## src/rtl/relu_maxpool_2x2.sv

```systemverilog
// ReLU + arithmetic-shift requantize + unsigned saturation, followed by 2x2/stride-2
// max pooling over a raster stream, using a half-width row buffer.
module relu_maxpool_2x2 #(
    parameter int unsigned D_BW  = 19,
    parameter int unsigned O_BW  = 8,
    parameter int unsigned SHIFT = 0,
    parameter int unsigned IMG_W = 8,
    parameter int unsigned IMG_H = 8
) (
    input  logic                   i_clk,
    input  logic                   i_rst,
    input  logic                   i_valid,
    input  logic signed [D_BW-1:0] i_data,
    output logic                   o_valid,
    output logic [O_BW-1:0]        o_data,
    output logic                   o_frame_done
);

    localparam int unsigned CW   = (IMG_W > 1) ? $clog2(IMG_W) : 1;
    localparam int unsigned RW   = (IMG_H > 1) ? $clog2(IMG_H) : 1;
    localparam int unsigned BW   = (IMG_W > 2) ? $clog2(IMG_W / 2) : 1;
    localparam int unsigned RB_N = 1 << BW;

    // Stage 1 datapath: clamp negatives, requantize, saturate to O_BW
    logic [D_BW-1:0] relu_c;
    logic [D_BW-1:0] shifted_c;
    logic [O_BW-1:0] sat_c;

    always_comb begin
        relu_c    = i_data[D_BW-1] ? '0 : D_BW'(i_data);
        shifted_c = relu_c >> SHIFT;
        sat_c     = (|shifted_c[D_BW-1:O_BW]) ? '1 : shifted_c[O_BW-1:0];
    end

    logic            v1;
    logic [O_BW-1:0] q1;
    logic [CW-1:0]   col;
    logic [RW-1:0]   row;
    logic [O_BW-1:0] hold;
    logic [O_BW-1:0] rowbuf [RB_N];

    logic [BW-1:0]   idx_c;
    logic [O_BW-1:0] hmax_c;
    logic [O_BW-1:0] pool_c;
    logic            col_last_c;
    logic            row_last_c;

    always_comb begin
        idx_c      = BW'(col >> 1);
        hmax_c     = (q1 > hold) ? q1 : hold;
        pool_c     = (rowbuf[idx_c] > hmax_c) ? rowbuf[idx_c] : hmax_c;
        col_last_c = (col == CW'(IMG_W - 1));
        row_last_c = (row == RW'(IMG_H - 1));
    end

    // Stage 1 register and stage 2 pooling state
    always_ff @(posedge i_clk or posedge i_rst) begin
        if (i_rst) begin
            v1           <= 1'b0;
            q1           <= '0;
            col          <= '0;
            row          <= '0;
            hold         <= '0;
            rowbuf       <= '{default: '0};
            o_valid      <= 1'b0;
            o_data       <= '0;
            o_frame_done <= 1'b0;
        end else begin
            v1           <= i_valid;
            o_valid      <= 1'b0;
            o_frame_done <= 1'b0;
            if (i_valid) begin
                q1 <= sat_c;
            end
            if (v1) begin
                if (!col[0]) begin
                    hold <= q1;
                end else if (!row[0]) begin
                    rowbuf[idx_c] <= hmax_c;
                end else begin
                    o_data       <= pool_c;
                    o_valid      <= 1'b1;
                    o_frame_done <= row_last_c && col_last_c;
                end
                // Raster position advances only on accepted samples
                if (col_last_c) begin
                    col <= '0;
                    row <= row_last_c ? '0 : row + RW'(1);
                end else begin
                    col <= col + CW'(1);
                end
            end
        end
    end

endmodule
```

## config.mk

```make
export PLATFORM = ihp-sg13g2
export DESIGN_NAME = relu_maxpool_2x2
export DESIGN_NICKNAME = d
export VERILOG_FILES = /design/src/rtl/relu_maxpool_2x2.sv
export SDC_FILE = /design/constraint.sdc
export NUM_CORES = 1
export LEC_CHECK = 0
export ABC_AREA = 1
export BUFFER_PORTS_ARGS = -buffer_cell sg13g2_buf_2
export CAP_MARGIN = 20
export CELL_PAD_IN_SITES_DETAIL_PLACEMENT = 0
export CELL_PAD_IN_SITES_GLOBAL_PLACEMENT = 1
export CORE_MARGIN = 20
export CORE_UTILIZATION = 46
export CTS_CLUSTER_DIAMETER = 60
export DETAILED_ROUTE_END_ITERATION = 7
export HOLD_SLACK_MARGIN = 0.06
export PLACE_DENSITY = 0.8
export SETUP_SLACK_MARGIN = 0.02
export SLEW_MARGIN = 20
export SYNTH_ARGS = -nofsm -noshare
export SYNTH_HDL_FRONTEND = slang
export SYNTH_SLANG_ARGS = --single-unit
```

## constraint.sdc

```tcl
create_clock -name i_clk -period 2.4 [get_ports i_clk]
set_input_delay 0.36 -clock i_clk [delete_from_list [all_inputs] [get_ports i_clk]]
set_output_delay 0.36 -clock i_clk [all_outputs]
set_load 0.01 [all_outputs]
```

# Word level (Yosys, flattened, before mapping)
# Index checks and enable logic that the tools add are counted.
# totals
register_bits,65
inputBits,22
out_inout_bits,10
word_cells,48
# op_classes
addsub,2
n_lt_le_gt_ge,4
n_eq_ne,2
mux,18
bitwise,3
n_reduce_logical,7
# op_table
op,n
two-way mux 8 bit,6
bitwise mux 32 bit,1
two-way mux 18 bit,1
binary-select mux 8 bit (select 2 bit),1
demux 8 bit (select 2 bit),1
> comparator 8 bit,2
OR reduction 11 bit,1
adder 3 x 1 -> 3 bit (second input constant),2
equality test 3 bit (second input constant),2
two-way mux 1 bit,6
two-way mux 3 bit,2
AND reduction 3 bit,2
AND reduction 2 bit,2
>= comparator 3 bit (second input constant),1
less-than comparator 3 x 1 -> 1 bit (second input constant),1
NOT 2 -> 3 bit,1
logical AND 1 bit,2
NOT 1 bit,2

# Longest topological paths before layout
# logic_depth
ltp_word,6
ltp_mapped,26
ltp_nobuf,26

# Worst setup path before layout
# Ideal clock, no wire load.
# synth_path
path_type,register to register
startpoint,register hold[3]
endpoint,register o_data[5]
setup_time_ns,0.120
t_arrival_ns,1.678
t_required_ns,2.280
path_slack_ns,0.602
stages_incl_launch_ff,23
cell_sequence,dfrbpq_1 xor2_1 nor2_2 nand2_2 nand2_2 nand2_2 nand2_1 nand2_2 nand2_2 nand2_2 nand2_2 nand2_2 o21ai_1 nor2_1 nor2_2 nand2_2 nor2_2 nand3_1 buf_4 nand2_2 nand2_1 nand3_1 nand2_1
# synth_between
elab_chain_len,4
# synth_lines
item,line_no,text
start: declaration,39,logic [O_BW-1:0] hold;
start signal: assignment,77,hold <= q1;
> comparator 8 bit,50,hmax_c = (q1 > hold) ? q1 : hold;
two-way mux 8 bit (*),50,
> comparator 8 bit,51,pool_c = (rowbuf[idx_c] > hmax_c) ? rowbuf[idx_c] : hmax_c;
two-way mux 8 bit (*),51,
end signal: assignment,81,o_data <= pool_c;
end: declaration,15,"output logic [O_BW-1:0] o_data,"
# Every way passes the cells marked *; elsewhere a longest branch is shown, timed or not.
# A chain may end at the register's enable or synchronous reset.

# Worst setup path after layout
# layout_path
startpoint,register q1[1]
endpoint,register o_data[6]
# layout_between
elab_chain_len,4
# layout_lines
item,line_no,text
start: declaration,36,logic [O_BW-1:0] q1;
start signal: assignment,73,q1 <= sat_c;
> comparator 8 bit,50,
two-way mux 8 bit (*),50,
> comparator 8 bit,51,
two-way mux 8 bit (*),51,
# Marked as above.

==> summary.txt <==
Status
  – Status: finished, violations left
  – Failing checks: fanout limit

Route
  – ANT nets after route: 0
  – Vias: approximately 2,800
  – Drt pass-1 iters: 4
  – DR iter-0 viols: around 140
  – Vias per inst: 5.801
  – Routed wire length: approximately 11,000 um
  – Residual DRC count: 0
  – Routed wire per std cell: between 20 and 25 um

Logic synthesis
  – Number of unique standard cell types used by synthesis: 26
  – Cell area after synthesis: a little under 6000 sq um
  – Register area share after synthesis: 54.02%
  – Post-Syn Nets: between 400 and 500
  – Yosys warnings: 1
  – Post-Synthesis Cells: 390
  – Synthesis-stage register bit count: between 60 and 70
  – Ys flop type: dfrbpq_1
  – Avg Inst Size Synth: around 15 sq um

Worst setup path
  – Setup slack, reg-to-reg: between 0.2 and 0.3 ns
  – CP Capture Type: flip-flop
  – Worst reg2reg startpoint: q1[1]
  – Crit Path Class: flip-flop to flip-flop
  – Worst setup path endpoint: o_data[6]
  – Worst endpoint required time: ~2.6 ns
  – Largest fanout on the critical path: 6
  – Arrival @ worst endpoint: ~2.3 ns
  – R2R Path End: o_data[6]
  – Worst Setup SP: q1[1]
  – Crit path launch type: flip-flop
  – Reg2Reg Depth: 26

Global routing
  – Vias in the first global route: between 2,000 and 3,000
  – Initial antenna violation count: 0
  – First-pass GRT wire length: roughly 17,000 um
  – Largest net degree at the start of global routing: 17
  – Total global-route track usage: approximately 6.5%
  – GRT Residual Overflow: 0

Pwr
  – Switching share of power: 31.04%
  – Pwr/cell area: 657.1 nW/um^2
  – Clock network fraction of design power: 18.9%
  – Internal Power: 3.093 mW
  – Worst vdd ir: ~19 mV
  – Combinational Power Share: about 32%
  – Reg power frac: between 40% and 50%
  – Leak: around 380 nW
  – NetSw: 1.392 mW

Timing
  – Worst Tran Pin Value: between 0.3 and 0.4 ns
  – Max-fanout violation count: 1
  – RSZ-0062 raised after global routing: false
  – Final min period: between 2 and 2.5 ns
  – Final hold violations: 0
  – Slew Viols, Final: 0
  – Setup tns final: 0 ns
  – Max transition margin: between 80 and 90%
  – FMAX: 469.2 MHz
  – Hold Slack: ~0.23 ns
  – Clock Skew: approximately 0.0047 ns
  – Tcrit/Tclk final: around nine tenths
  – # setup viols final: 0

Cells and area
  – Synthesis-to-layout area growth: 15.79%
  – Fill cells: 700
  – Fin nets: 486
  – Share of layout cells above drive strength 1: between 10% and 20%
  – Ant. Diodes: 0

Die
  – Die height: around 150 um
  – Die ar.: between 20,000 and 25,000 sq um
  – FP Rows: 29
  – # Taps: 0
  – Core Area: approximately 12,000 sq um
  – I/O pin count: 32
  – Chip width: ~150 um
  – Starting Density: around 48%

Clock network
  – # hold bufs at CTS: 0
  – Clock Latency Late Sink: ~0.33 ns
  – Root Buffer: buf_4
  – Sink Count: 65
  – CTS H-tree depth: 4
  – Maximum buffer depth of the clock tree: 2
  – CTS tree: built
  – Post-CTS Resized: 0
  – Reg clk slew, reported paths: ~0.030 ns
  – # Post-CTS Setup Buffers: 0
  – Total CTS buffers: 17

Flow run
  – Max_cap viols: 0

Place
  – GP Congestion: 0.5352
  – Placed wire-length estimate: between 8000 and 9000 um
  – Port Buffer Count: 31

Min path
  – Hold Crit Class: input port to flip-flop
## layout by cell type (no fill, tap or decap)
master,count
nand3_1,27
nand2b_1,4
buf_1,30
inv_4,1
a21oi_2,1
nand3b_1,2
nor4_1,2
nor2b_1,7
a21oi_1,13
a221oi_1,1
a21o_1,1
buf_2,32
o21ai_1,51
xnor2_1,4
dfrbpq_1,65
xor2_1,4
nand2_2,12
nor2_1,25
buf_4,2
nand2_1,106
a22oi_1,10
nor3_1,2
and3_1,3
inv_1,49
nand4_1,2
nor2_2,4
inv_2,1
buf_8,16
## power groups by stage
stage	Combinational (mW)	Clock [mW]	Sequential, mW
final	1.43	0.847	2.21
after global routing	1.61	0.908	2.24
after CTS	1.43	0.863	2.21
after detailed placement	1.42	0	2.22
after global placement	1.41	0	2.22
after floorplan	1.03	0	2.19
## critical path, cell delays in order, from the launching register on
cell,delay (ns)
dfrbpq_1,0.22
inv_4,0.04
nand2_1,0.03
nand2_1,0.07
nand2_1,0.05
nand2_2,0.05
nand2_2,0.04
nand2_2,0.04
nand2_1,0.05
nand2_2,0.05
nand2_2,0.04
nand2_2,0.05
nand2_2,0.06
nand2_2,0.09
buf_1,0.12
nand2_1,0.04
o21ai_1,0.06
buf_1,0.14
nand2_1,0.07
nand3_1,0.10
nor2_2,0.08
nand3_1,0.13
buf_4,0.13
buf_1,0.08
nand3_1,0.06
nand3_1,0.09
nand2_1,0.04
## flip-flops by register name, summed over array words and instances, names as in the netlist
name / count
col: 3
hold: 8
o_data: 8
o_frame_done: 1
o_valid: 1
q1: 8
row: 3
rowbuf: 32
v1: 1
## through the flow
stage	total power, mW	worst slack, ns	cells	area [sq um]	utilization (%)
floorplan	3.225	0.6024	390	5895	-
global placement	3.626	0.2881	443	6330	51.20
detailed placement	3.641	0.2041	443	6330	51.20
CTS	4.503	0.1993	475	6804	55.03
global route	4.758	0.06970	477	6826	55.20
finish	4.485	0.2688	477	6826	55.20
## logic make-up (layout without fill, tap and decap cells)
logic type / after synthesis / in the layout / share of synthesized area [%]
xor+xnor: 8 / 8 / 1.970
buf+inv: 44 / 131 / 4.556
compound gates: 77 / 77 / 12.40
simple gates: 196 / 196 / 27.06
flops: 65 / 65 / 54.02
## worst min-delay path by stage
stage          startpoint  endpoint  slack (ns)  depth (start not counted)
6_report          i_valid     q1[0]        0.23                          2
5_1_grt         i_data[0]     q1[0]        0.21                          3
4_1_cts           i_valid     q1[0]        0.22                          2
3_5_place_dp       row[1]    row[1]        0.27                          1
3_3_place_gp           v1    col[0]        0.27                          1
2_1_floorplan      row[1]    row[1]        0.26                          1
## layer usage
metal	track usage [%]	up-vias	routed length [um]
Metal1	-	1495	-
Metal2	16.43	1235	5825
Metal3	10.41	37	4784
Metal5	0	-	0
Metal4	0	0	194
## cell usage after synthesis (3+ instances only)
cell type / instances / area share [%]
nor2b_1: 7 / 1.1
a21oi_1: 13 / 2.0
nand2_1: 106 / 13
nor2_2: 4 / 0.74
xor2_1: 4 / 0.98
nand2b_1: 4 / 0.62
a22oi_1: 10 / 1.8
xnor2_1: 4 / 0.98
o21ai_1: 51 / 7.8
nor2_1: 25 / 3.1
nand2_2: 12 / 2.2
inv_1: 34 / 3.1
buf_1: 7 / 0.86
dfrbpq_1: 65 / 54
nand3_1: 27 / 4.2
and3_1: 3 / 0.65
## area by class of cell
| cell class | count | area [sq um] | area share (%) |
|---|---|---|---|
| repair buffers | 63 | 522.5 | 7.656 |
| clock buffers | 17 | 391.9 | 5.742 |
| inverters | 36 | 203.2 | 2.977 |
| flip-flops and latches | 65 | 3184 | 46.65 |
| clock inverters | 15 | 81.65 | 1.196 |
| multi-input cells | 281 | 2442 | 35.78 |
(Power assumes the default switching activity.)
